<file path="src/rtl/rom_reader.sv">
// Block-read master for a 16x4 synchronous ROM, streaming words on a valid/ready port.
// Optional running XOR checksum output enabled by defining ROM_READER_CKSUM_EN.
module rom_reader #(
  parameter int unsigned ADDR_W = 4,
  parameter int unsigned DATA_W = 4
) (
  input  logic              clk,
  input  logic              rst,
  input  logic              start,
  input  logic [ADDR_W-1:0] base_addr,
  input  logic [ADDR_W:0]   len,
  output logic              busy,
  output logic              done,
  output logic [ADDR_W-1:0] rom_addr,
  output logic              rom_cs,
  output logic              rom_rd,
  input  logic [DATA_W-1:0] rom_data,
  output logic [DATA_W-1:0] out_data,
  output logic              out_valid,
  input  logic              out_ready
`ifdef ROM_READER_CKSUM_EN
  ,
  output logic [DATA_W-1:0] cksum
`endif
);

  typedef enum logic [2:0] {
    IDLE    = 3'd0,
    ISSUE   = 3'd1,
    CAPTURE = 3'd2,
    HOLD    = 3'd3,
    FINISH  = 3'd4
  } state_t;

  state_t          state;
  logic [ADDR_W:0] remaining;

  // rom_addr doubles as the current block address; every output is set on entry to its state.
  always_ff @(posedge clk or posedge rst) begin
    if (rst) begin
      state     <= IDLE;
      remaining <= '0;
      busy      <= 1'b0;
      done      <= 1'b0;
      rom_addr  <= '0;
      rom_cs    <= 1'b0;
      rom_rd    <= 1'b0;
      out_data  <= '0;
      out_valid <= 1'b0;
`ifdef ROM_READER_CKSUM_EN
      cksum     <= '0;
`endif
    end else begin
      case (state)
        IDLE: begin
          if (start) begin
            rom_addr  <= base_addr;
            remaining <= len;
            busy      <= 1'b1;
`ifdef ROM_READER_CKSUM_EN
            cksum     <= '0;
`endif
            if (len != '0) begin
              state  <= ISSUE;
              rom_cs <= 1'b1;
              rom_rd <= 1'b1;
            end else begin
              state <= FINISH;
              done  <= 1'b1;
            end
          end
        end
        ISSUE: begin
          state  <= CAPTURE;
          rom_rd <= 1'b0;
        end
        CAPTURE: begin
          state     <= HOLD;
          out_data  <= rom_data;
          out_valid <= 1'b1;
        end
        HOLD: begin
          if (out_ready) begin
            out_valid <= 1'b0;
            rom_addr  <= rom_addr + ADDR_W'(1);
            remaining <= remaining - (ADDR_W+1)'(1);
`ifdef ROM_READER_CKSUM_EN
            cksum     <= cksum ^ out_data;
`endif
            if (remaining == (ADDR_W+1)'(1)) begin
              state  <= FINISH;
              rom_cs <= 1'b0;
              done   <= 1'b1;
            end else begin
              state  <= ISSUE;
              rom_rd <= 1'b1;
            end
          end
        end
        FINISH: begin
          state <= IDLE;
          done  <= 1'b0;
          busy  <= 1'b0;
        end
        default: begin
          state  <= IDLE;
          busy   <= 1'b0;
          done   <= 1'b0;
          rom_cs <= 1'b0;
          rom_rd <= 1'b0;
        end
      endcase
    end
  end

endmodule

</file>
<file path="config.mk">
export PLATFORM = asap7
export DESIGN_NAME = rom_reader
export DESIGN_NICKNAME = d
export VERILOG_FILES = /design/src/rtl/rom_reader.sv
export SDC_FILE = /design/constraint.sdc
export NUM_CORES = 1
export LEC_CHECK = 0
export BUFFER_PORTS_ARGS = -buffer_cell BUFx2_ASAP7_75t_R
export CAP_MARGIN = 20
export CELL_PAD_IN_SITES_DETAIL_PLACEMENT = 0
export CELL_PAD_IN_SITES_GLOBAL_PLACEMENT = 2
export CORE_ASPECT_RATIO = 1.25
export CORE_MARGIN = 1
export CORE_UTILIZATION = 39
export CORNER = BC
export DETAILED_ROUTE_END_ITERATION = 10
export HOLD_SLACK_MARGIN = 6.0
export PLACE_DENSITY_LB_ADDON = 0.1
export SKIP_CTS_REPAIR_TIMING = 1
export SLEW_MARGIN = 10
export SYNTH_ARGS = -nofsm -noshare
export SYNTH_HDL_FRONTEND = slang
export SYNTH_SLANG_ARGS = --single-unit
</file>
<file path="constraint.sdc">
# times in ps, capacitances in fF
create_clock -name clk -period 350 [get_ports clk]
set_input_delay 17.5 -clock clk [delete_from_list [all_inputs] [get_ports clk]]
set_output_delay 17.5 -clock clk [all_outputs]
set_load 1 [all_outputs]
</file>
Word-level counts from Yosys, hierarchy flattened
Cells that the tools add are included.

word-level totals
  flip-flop bits (word level) = 21
  input bits = 17
  output and inout bits = 13
  word-level logic and storage cells = 69

operators by class
  add/subtract/negate cells = 2
  equality and inequality tests = 11
  mux-type cells = 28
  bitwise operators = 4
  reductions and logical operators = 15

operator list
  operator               count
  $reduce_and A5 Y1      3
  $mux W1                12
  $mux W3                4
  $ne A2 B2 Y1 const B   6
  $pmux W3 S4            1
  $mux W5                2
  $pmux W5 S2            1
  $pmux W1 S3            3
  $mux W4                2
  $pmux W4 S2            1
  $eq A3 B2 Y1 const B   2
  $reduce_and A2 Y1      3
  $reduce_or A3 Y1       2
  $eq A5 B1 Y1 const B   1
  $reduce_bool A5 Y1     1
  $sub A5 B1 Y5 const B  1
  $add A4 B1 Y4 const B  1
  $not A1 Y1             4
  $pmux W1 S2            2
  $reduce_bool A2 Y1     2
  $reduce_or A2 Y1       2
  $eq A3 B1 Y1 const B   1
  $eq A3 B3 Y1 const B   1
  $logic_not A3 Y1       1
  $reduce_and A3 Y1      1

Logic depth before layout (Yosys ltp)
Gate-level depths: netlist (run 1).

  depth after elaboration = 4
  gate-level depth with buffers = 6
  gate-level depth less buffers = 4

Worst setup path after synthesis (run 1)
OpenSTA, ideal clock, no wires.

  path type = register -> register
  start = reg state[1]
  end = reg rom_addr[0]
  setup time = 14.8 ps
  arrival time = 148.8 ps
  required time = 335.2 ps
  setup slack = 186.4 ps
  stages on the path, launching flop included = 5
  buffers on the path = 0
  clock period less this slack = 163.6 ps
  cells stage by stage = DFFASRHQNx1 > AND3x1 > AO21x2 > NAND2x2 > OA211x2

between the ends
  longest elaborated chain between the ends = 3
  elaborated cells between the ends (all ways) = 7
  classes of those cells = 3 x eq/ne; 1 x mux; 3 x reduce/logical

RTL lines
  item                                                                 RTL line  source
  from (decl)                                                          35        state_t state;
  from (signal assigned)                                               41        state <= IDLE;
  from (signal assigned)                                               64        state <= ISSUE;
  from (signal assigned)                                               68        state <= FINISH;
  $eq A3 B2 Y1 or $logic_not A3 Y1 (tied branches)                     54        case (state)
  $ne A2 B2 Y1 (no source line) or $reduce_bool A2 Y1 (tied branches)  --
  $reduce_and A3 Y1 (no source line)                                   --
  to (signal assigned)                                                 57        rom_addr <= base_addr;
  to (signal assigned)                                                 85        rom_addr <= rom_addr + ADDR_W'(1);
  to (decl)                                                            14        output logic [ADDR_W-1:0] rom_addr,

Parallel ways exist; a longest one is shown, timed or not.
A chain may end at the register's enable or synchronous reset.

Worst setup path after layout (run 1)
  start = reg state[1]
  end = reg remaining[1]

between the ends
  longest elaborated chain between the ends = 3
  elaborated cells between the ends (all ways) = 7
  classes of those cells = 3 x eq/ne; 1 x mux; 3 x reduce/logical

RTL lines
  item                                                                 RTL line  source
  $eq A3 B2 Y1 or $logic_not A3 Y1 (tied branches)                     54
  $ne A2 B2 Y1 (no source line) or $reduce_bool A2 Y1 (tied branches)  --
  $reduce_and A3 Y1 (no source line)                                   --
  to (signal assigned)                                                 58        remaining <= len;
  to (signal assigned)                                                 86        remaining <= remaining - (ADDR_W+1)'(1);
  to (decl)                                                            36        logic [ADDR_W:0] remaining;

Parallel ways exist; a longest one is shown, timed or not.

==> results_dict.tcl, run 1 <==
set metrics [dict create \
    status "completed" \
    syn_area_per_cell_um2 0.142 \
    dp.cells 233 \
    min_path_type "in -> reg" \
    io_pins 30 \
    tritoncts "built" \
    cts_made_buffers 3 \
    dp_hpwl_um 288 \
    min_period_ps 229 \
    synth_xor_area_share_pct 0 \
    overflow 0 \
    async_flop_share_pct 100 \
    synth_area_leaders "DFFASRHQNx1, OAI22x1, OA211x2" \
    drv_cap 0 \
    ys_ff_latch 21 \
    fin_util_pct 53.0 \
    vias 1557 \
    slowest_delay_ps 83 \
    cts.clk_slew.worst_paths_ps 27 \
    setup_tns_ps 0 \
    die_x_um 8.27 \
    cp-start-kind "flip-flop" \
    worstPathArrival_ps 251 \
    vias_per_cell 6.03 \
    die_h_um 9.84 \
    synth_most_common_cell "DFFASRHQNx1" \
    powerDensity_nw_per_um2 24700 \
    cts_root_buffer "BUFx2" \
    period_share_pct 65.4 \
    slew_headroom_pct 58.4 \
    floorplan.die_area_um2 81.4 \
    worstReg2RegEnd "remaining[1]$_DFFE_PP0P_" \
    setup_ws_ps 121 \
    grt_max_degree 22 \
    ctsHtreeMaxLevel 1 \
    critPathLaunch "state[1]$_DFFE_PP0P_" \
    worst-path-buf-inv 0 \
    start_util_pct 40.9 \
    end_kind "flip-flop" \
    antenna_left 0 \
    first_global_vias 1388 \
    synth_top_area_share_pct 41.5 \
    worstSetupPathType "reg -> reg" \
    clock_sink_count 21 \
    timing.critical_path.to "remaining[1]$_DFFE_PP0P_" \
    antenna_cells 0 \
    core_area_um2 46.9 \
    crit_required_ps 372 \
    synthToLayoutAreaGrowth_pct 29.7 \
    hold_violations 0 \
    globalplace.congestion 0.498 \
    drive_gt1_share_pct 40.1 \
    seq_area_frac_synth_pct 41.5 \
    synthTopCellsByCount "DFFASRHQNx1, INVx1, AND3x1, OA211x2, OAI22x1" \
    worstPathMaxFanout 14 \
    pre_cts_ws_ps 127 \
    dr.pass1.iters 3 \
    reg2reg_depth 4 \
    finalPower_mw 0.616 \
    slew_viol_final 0 \
    yosys_warnings 1 \
    drc 0 \
    leakage_nw 11.2 \
    netlist_area_um2 19.2 \
    synth_top_cell_by_area "DFFASRHQNx1" \
    fmax_mhz 4370 \
    cp_slowest_cell "DFFASRHQNx1" \
    num_rows 28 \
    cp.depth 4 \
    finalClockSkew_ps 2.75 \
    grt_usage_pct 6.16 \
    synth_comb_area_leader "compound AO/OA/AOI/OAI gates" \
    cp_cell_sequence "NOR2x2 > NAND2x1 > OA211x2 > OAI22x1" \
    synth_cells 135 \
    first_iter_violations 34 \
    ir_drop_v 0.00304 \
    ff2ff_setup_slack_ps 121 \
    tightest_slew_ps 133 \
    setup_viol 0 \
    insertion_delay_ps 35 \
    wire_per_inst_um 1.54 \
    synth_fa_ha_area_share_pct 0 \
    rsz0062_at_grt "no" \
    final_cells 258 \
    nets 220 \
    reg2reg_from "state[1]$_DFFE_PP0P_" \
    port_buffers 29 \
    crit_family "flip-flops" \
    grt_pass1_wl_um 650 \
    synthFlopType "DFFASRHQNx1" \
    ys_types 33 \
    cts_buffer_depth 2 \
    wirelength_um 398 \
    yosys.area_share.simple_pct 20.5 \
    synth_compound_gate_area_share_pct 28.9 \
]
[stage by stage]
step           hold slack [ps]  instance area, µm²
2_1_floorplan             18.0                20.1
3_3_place_gp              32.5                23.1
3_5_place_dp              32.7                23.1
4_1_cts                  -8.63                23.4
5_1_grt                   6.36                24.9
6_report                  6.46                24.9
[per-layer routing]
metal / vias up / part of all wire (%) / global-route usage, % / wire [µm]
M1: 603 / - / - / -
M5: 0 / 4.3 / 2.62 / 17
M6: 0 / 0 / 0 / 0
M7: - / 0 / 0 / 0
M3: 73 / 51 / 12.2 / 202
M2: 861 / 38 / 13.2 / 150
M4: 20 / 6.8 / 2.01 / 27
[worst reg2reg max path, stage by stage, from the launching register on]
cell and delay, ps:
DFFASRHQNx1 83, NOR2x2 37, NAND2x1 45, OA211x2 41, OAI22x1 10
[sequential cells by signal, summed over array words and instances, names as in the netlist]
signal,count
rom_rd,1
state,3
rom_addr,4
done,1
out_data,4
rom_cs,1
remaining,5
out_valid,1
busy,1
[layout make-up]
type                       count  area, µm²
tap                           56       1.63
inverter                      20      0.875
multi-input combinational     85       9.48
tie                           21      0.919
clock buffer                   4      0.292
sequential                    21       7.96
fill                         282       22.1
timing repair buffer          51       3.73
[cells in the final DEF (no fill, tap or decap), drive strengths merged]
cell,Yosys,layout
OA21,6,6
OR3,1,1
AND4,8,8
OR2,1,1
OA33,1,1
BUF,8,55
DFFASRHQN,21,21
INV,20,20
OAI21,1,1
AO21,6,6
AND3,9,9
NOR2,4,4
AOI22,1,1
AO221,1,1
AOI21,6,6
TIEHI,1,21
AO32,2,2
AOI211,1,1
AO22,1,1
OAI22,9,9
NOR3,1,1
AND2,4,4
OR5,4,4
NAND2,8,8
OA211,9,9
AO31,1,1
[cell families after synthesis]
group,after synthesis
other cells,1
compound gates,45
buf+inv,28
flops,21
simple gates,40
[power breakdown]
part / leakage (nW) / total [mW] / internal [mW] / switching (mW)
logic: 8.51 / 0.346 / 0.176 / 0.170
clock network: 0.174 / 0.0440 / 0.0153 / 0.0286
registers: 2.47 / 0.225 / 0.159 / 0.0656
total: 11.2 / 0.616 / 0.351 / 0.265
[how the worst min path moves through the flow]
stage	startpoint	endpoint	slack [ps]	cells after the start
floorplan	out_ready	state[1]$_DFFE_PP0P_	18	1
global placement	base_addr[3]	rom_addr[3]$_DFFE_PP0P_	33	3
detailed placement	base_addr[1]	rom_addr[1]$_DFFE_PP0P_	33	3
CTS	base_addr[3]	rom_addr[3]$_DFFE_PP0P_	-9	3
global route	len[4]	remaining[4]$_DFFE_PP0P_	6	4
finish	len[4]	remaining[4]$_DFFE_PP0P_	6	4
(Power assumes the default switching activity.)
==> run 2, diff against run 1 <==
Settings changed: CORE_UTILIZATION 39 to 36.
Clock period 350 ps to 230 ps, I/O delays scaled along.
==> run 2 against run 1 <==
Total power increased by 54%. Largest power group unchanged. Register-to-register slack got worse by 91 ps. Worst hold slack got worse by 2.9 ps. Highest routed layer unchanged.
==> results_dict.tcl, run 2 (synthesis gave the netlist of run 1 again) <==
set metrics [dict create \
    setup_viol 0 \
    worstPathMaxFanout 14 \
    synthToLayoutAreaGrowth_pct 32.4 \
    antenna_left 0 \
    cts_root_buffer "BUFx2" \
    leakage_nw 11.5 \
    dr.pass1.iters 3 \
    cts_buffer_depth 2 \
    powerDensity_nw_per_um2 37300 \
    regMostFlops "remaining" \
    final_cells 266 \
    crit_family "flip-flops" \
    final_common_cell "BUFx2" \
    drive_gt1_share_pct 41.8 \
    slew_headroom_pct 60.3 \
    grt_max_degree 32 \
    cp-start-kind "flip-flop" \
    cts_made_buffers 3 \
    first_iter_violations 12 \
    reg2reg_from "state[0]$_DFFE_PP0P_" \
    min_path_type "in -> async" \
    cp_slowest_cell "DFFASRHQNx1" \
    wl_m3_um 208 \
    fin_util_pct 50.1 \
    tightest_slew_ps 127 \
    drc 0 \
    worstSetupPathType "reg -> reg" \
    overflow 0 \
    first_global_vias 1433 \
    nets 226 \
    m4_length_um 38 \
    slew_viol_final 0 \
    port_buffers 29 \
    insertion_delay_ps 35 \
    rsz0062_at_grt "no" \
    start_util_pct 37.8 \
    num_rows 29 \
    grt_usage_pct 6.19 \
    clock_sink_count 21 \
    floorplan.die_area_um2 86.7 \
    cp_cell_sequence "NOR2x2 > NAND2x1 > OA211x2 > OAI22x1" \
    ctsHtreeMaxLevel 1 \
    final_cell_mix "BUFx2, DFFASRHQNx1, TIEHIx1" \
    fmax_mhz 5020 \
    die_x_um 8.53 \
    worstPathArrival_ps 229 \
    tritoncts "built" \
    crit_required_ps 260 \
    finalClockSkew_ps 2.65 \
    slowest_delay_ps 75 \
    ir_drop_v 0.00542 \
    wirelength_um 413 \
    largest_reg_flops 5 \
    reg_top3 "remaining: 5 flops, out_data: 4 flops, rom_addr: 4 flops" \
    cts.clk_slew.worst_paths_ps 27 \
    period_share_pct 86.7 \
    end_kind "flip-flop" \
    wl_m2_um 148 \
    core_area_um2 50.7 \
    drv_cap 0 \
    pre_cts_ws_ps 34.8 \
    dp.cells 237 \
    reg2reg_depth 4 \
    vias_per_cell 5.99 \
    grt_pass1_wl_um 662 \
    min_period_ps 199 \
    setup_ws_ps 30.7 \
    hold_violations 0 \
    die_h_um 10.2 \
    wire_per_inst_um 1.55 \
    antenna_cells 0 \
    io_pins 30 \
    setup_tns_ps 0 \
    worst-path-buf-inv 0 \
    worstReg2RegEnd "remaining[4]$_DFFE_PP0P_" \
    dp_hpwl_um 295 \
    vias 1593 \
    status "completed" \
    globalplace.congestion 0.518 \
    ff2ff_setup_slack_ps 31 \
]
[run 2: cell types whose count changed in the layout (fill, tap and decap cells not counted)]
cell | before | now
BUFx3 | 1 | 3
BUFx2 | 54 | 58
[run 2: how the worst max path moves through the flow]
stage                                     endpoint                  from  depth (start not counted)
after global placement     rom_addr[0]$_DFFE_PP0P_  state[0]$_DFFE_PP0P_                          4
after CTS                  rom_addr[0]$_DFFE_PP0P_  state[0]$_DFFE_PP0P_                          4
after detailed placement   rom_addr[0]$_DFFE_PP0P_  state[0]$_DFFE_PP0P_                          4
final                     remaining[4]$_DFFE_PP0P_  state[0]$_DFFE_PP0P_                          4
after floorplan            rom_addr[0]$_DFFE_PP0P_  state[1]$_DFFE_PP0P_                          4
after global routing      remaining[4]$_DFFE_PP0P_  state[0]$_DFFE_PP0P_                          4
[run 2: power breakdown]
part | switching (mW) | internal [mW]
Sequential | 0.0861 | 0.243
Clock | 0.0426 | 0.0233
Combinational | 0.277 | 0.277
[run 2: routing by layer]
| layer | vias to the layer above | GRT usage, % | part of all wire, % |
|---|---|---|---|
| M7 | - | 0 | 0 |
| M3 | 92 | 12.0 | 50 |
| M6 | 0 | 0 | 0 |
| M1 | 615 | - | - |
| M5 | 0 | 2.83 | 4.1 |
| M2 | 866 | 13.4 | 36 |
| M4 | 20 | 2.19 | 9.2 |
[run 2: stage by stage]
step	instance area [µm²]	hold WS, ps	power (mW)
after global routing	25.4	6.37	0.991
after detailed placement	23.3	26.8	0.878
final	25.4	3.60	0.948
after global placement	23.3	26.5	0.877
after CTS	23.6	-14.6	0.944
after floorplan	20.1	12.0	0.800
[run 2: layout make-up]
class / instances / area [µm²]
fill: 308 / 25.3
multi-input combinational: 85 / 9.48
sequential: 21 / 7.96
timing repair buffer: 57 / 4.20
tap: 58 / 1.69
tie: 21 / 0.919
inverter: 20 / 0.875
clock buffer: 4 / 0.292
[run 2: worst register-to-register path: stages, from the launching register on]
cell         delay, ps
DFFASRHQNx1         75
NOR2x2              25
NAND2x1             48
OA211x2             39
OAI22x1              9
==> run 3, diff against run 2 <==
Settings changed: ABC_AREA from default to 1, CORE_UTILIZATION 36 to 37, GPL_ROUTABILITY_DRIVEN from default to 0.
==> run 3 against run 2 <==
Combinational power grew 32%. Critical path depth up 3. Area after synthesis up 16%. Global-route usage shrank 0.82 points. Core utilization shrank 0.18 points. Sequential share of layout area is 3.5 points lower. Final cell count rose by 15%. Sequential power shrank 9.4%. Clock power increased by 3.2%. Highest routed layer unchanged.
==> results_dict.tcl, run 3 <==
set metrics [dict create \
    status "completed" \
    grt_usage_pct 5.37 \
    min_from "len[0]" \
    io_pins 30 \
    min_path_cells 5 \
    setup_tns_ps 0 \
    reg_top3 "remaining: 5 flops, out_data: 4 flops, rom_addr: 4 flops" \
    overflow 0 \
    slew_viol_final 0 \
    die_h_um 10.7 \
    power_switching_mw 0.539 \
    dp.cells 278 \
    worstReg2RegEnd "remaining[4]$_DFFE_PP0P_" \
    setup_viol 0 \
    period_share_pct 92.9 \
    rsz0062_at_grt "no" \
    p_int_mw 0.561 \
    p_clk_share_pct 6.2 \
    min_period_ps 214 \
    drive_gt1_share_pct 34.6 \
    dp_hpwl_um 319 \
    synth_cells 167 \
    powerDensity_nw_per_um2 38400 \
    netlist_area_um2 22.2 \
    regMostFlops "remaining" \
    num_rows 31 \
    synth_area_leaders "DFFASRHQNx1, NOR2x1, NAND2x1" \
    leakage_nw 13.9 \
    die_x_um 8.93 \
    clock_sink_count 21 \
    vias_per_cell 5.14 \
    final_cells 305 \
    ff2ff_setup_slack_ps 16 \
    cts_root_buffer "BUFx2" \
    yosys_warnings 1 \
    cp-start-kind "flip-flop" \
    first_iter_violations 22 \
    fillers 327 \
    tightest_slew_ps 132 \
    core_area_um2 57.4 \
    synth_top_cell_by_area "DFFASRHQNx1" \
    vias 1567 \
    grt_pass1_wl_um 649 \
    final_common_cell "BUFx2" \
    first_global_vias 1509 \
    cts_made_buffers 3 \
    syn_area_per_cell_um2 0.133 \
    worstPathMaxFanout 11 \
    start_util_pct 38.7 \
    fmax_mhz 4680 \
    ctsHtreeMaxLevel 1 \
    p_comb_share_pct 66.7 \
    ir_drop_v 0.00772 \
    end_kind "flip-flop" \
    cts.clk_slew.worst_paths_ps 29 \
    ys_ff_latch 21 \
    floorplan.die_area_um2 95.2 \
    drc 0 \
    synthTopCellsByCount "INVx1, DFFASRHQNx1, NOR2x1, NAND2x1, OAI21x1" \
    worstHoldEndpoint "remaining[0]$_DFFE_PP0P_" \
    async_flop_share_pct 100 \
    seq_area_frac_synth_pct 35.9 \
    synthFlopType "DFFASRHQNx1" \
    reg2reg_from "state[2]$_DFFE_PP0P_" \
    min_path_type "in -> reg" \
    final_cell_mix "BUFx2, INVx1, NOR2x1, DFFASRHQNx1, TIEHIx1" \
    wire_per_inst_um 1.29 \
    hold_violations 0 \
    finalClockSkew_ps 2.92 \
    synth_top_area_share_pct 35.9 \
    slew_headroom_pct 58.8 \
    insertion_delay_ps 36 \
    antenna_cells 0 \
    ys_types 26 \
    wirelength_um 392 \
    tritoncts "built" \
    nets 261 \
    worstSetupPathType "reg -> reg" \
    seq_power_share_pct 27.1 \
    port_buffers 29 \
    synthToLayoutAreaGrowth_pct 29.0 \
    reg2reg_depth 7 \
    worstPathArrival_ps 237 \
    dr.pass1.iters 2 \
    antenna_left 0 \
    swShare_pct 49.0 \
    synth_most_common_cell "INVx1" \
    drv_cap 0 \
    grt_max_degree 22 \
    cts_buffer_depth 2 \
    crit_required_ps 253 \
    largest_reg_flops 5 \
]
## run 3: power by group through the flow
| stage | clock network, mW | registers, mW | logic, mW |
|---|---|---|---|
| 2_1_floorplan | 0 | 0.294 | 0.671 |
| 3_3_place_gp | 0 | 0.302 | 0.728 |
| 3_5_place_dp | 0 | 0.303 | 0.732 |
| 4_1_cts | 0.0707 | 0.299 | 0.734 |
| 5_1_grt | 0.0748 | 0.303 | 0.774 |
| 6_report | 0.0680 | 0.298 | 0.734 |
## run 3: worst max-delay path by stage
| stage | start | to | slack, ps | cells past startpoint |
|---|---|---|---|---|
| after CTS | state[2]$_DFFE_PP0P_ | remaining[4]$_DFFE_PP0P_ | 17 | 7 |
| after global routing | state[2]$_DFFE_PP0P_ | remaining[3]$_DFFE_PP0P_ | 7 | 7 |
| after detailed placement | state[2]$_DFFE_PP0P_ | remaining[3]$_DFFE_PP0P_ | 20 | 7 |
| after global placement | state[2]$_DFFE_PP0P_ | rom_addr[3]$_DFFE_PP0P_ | 24 | 7 |
| final | state[2]$_DFFE_PP0P_ | remaining[4]$_DFFE_PP0P_ | 16 | 7 |
| after floorplan | state[2]$_DFFE_PP0P_ | remaining[0]$_DFFE_PP0P_ | 37 | 8 |
## run 3: routing by layer
metal	wire length (µm)	vias to the layer above	global-route usage, %
M4	20	22	1.49
M6	0	0	0
M7	0	-	0
M5	15	0	2.31
M3	221	55	12.2
M1	-	651	-
M2	134	839	9.97
## run 3: critical path: stages (launching register included)
cell and delay, ps:
DFFASRHQNx1 55, INVx4 12, NOR2x2 20, NAND3x2 23, NAND2x2 16, NOR2x2 30, INVx1 28, OAI21x1 13
## run 3: kinds of logic after synthesis
family,count (synthesis),share of synthesized area [%]
xor gates and xnor gates,5,3.61
AOI/OAI and AO/OA,38,18.6
buffers and inverters,35,9.72
other,1,0.197
and+or+nand+nor,67,32.0
DFF,21,35.9
## run 3: metrics by stage
stage               hold WS (ps)  setup WS, ps  power [mW]  util (%)  cell area [µm²]
floorplan                   14.9          37.2       0.965         -             23.1
global placement            31.1          23.8        1.03      46.5             26.7
detailed placement          31.4          20.5        1.04      46.5             26.7
CTS                        -11.0          17.3        1.10      47.0             27.0
global route                8.48          6.61        1.15      49.9             28.6
finish                      9.57          16.3        1.10      49.9             28.6
## run 3: cell type report
type | instances | area, µm² | share of cell area (%)
repair buffers | 57 | 4.23 | 14.8
clock inverters | 1 | 0.0875 | 0.305
inverters | 30 | 1.39 | 4.83
tie cells | 21 | 0.919 | 3.21
well taps | 62 | 1.81 | 6.31
multi-input cells | 110 | 12.0 | 42.0
clock buffers | 3 | 0.219 | 0.763
flip-flops and latches | 21 | 7.96 | 27.8
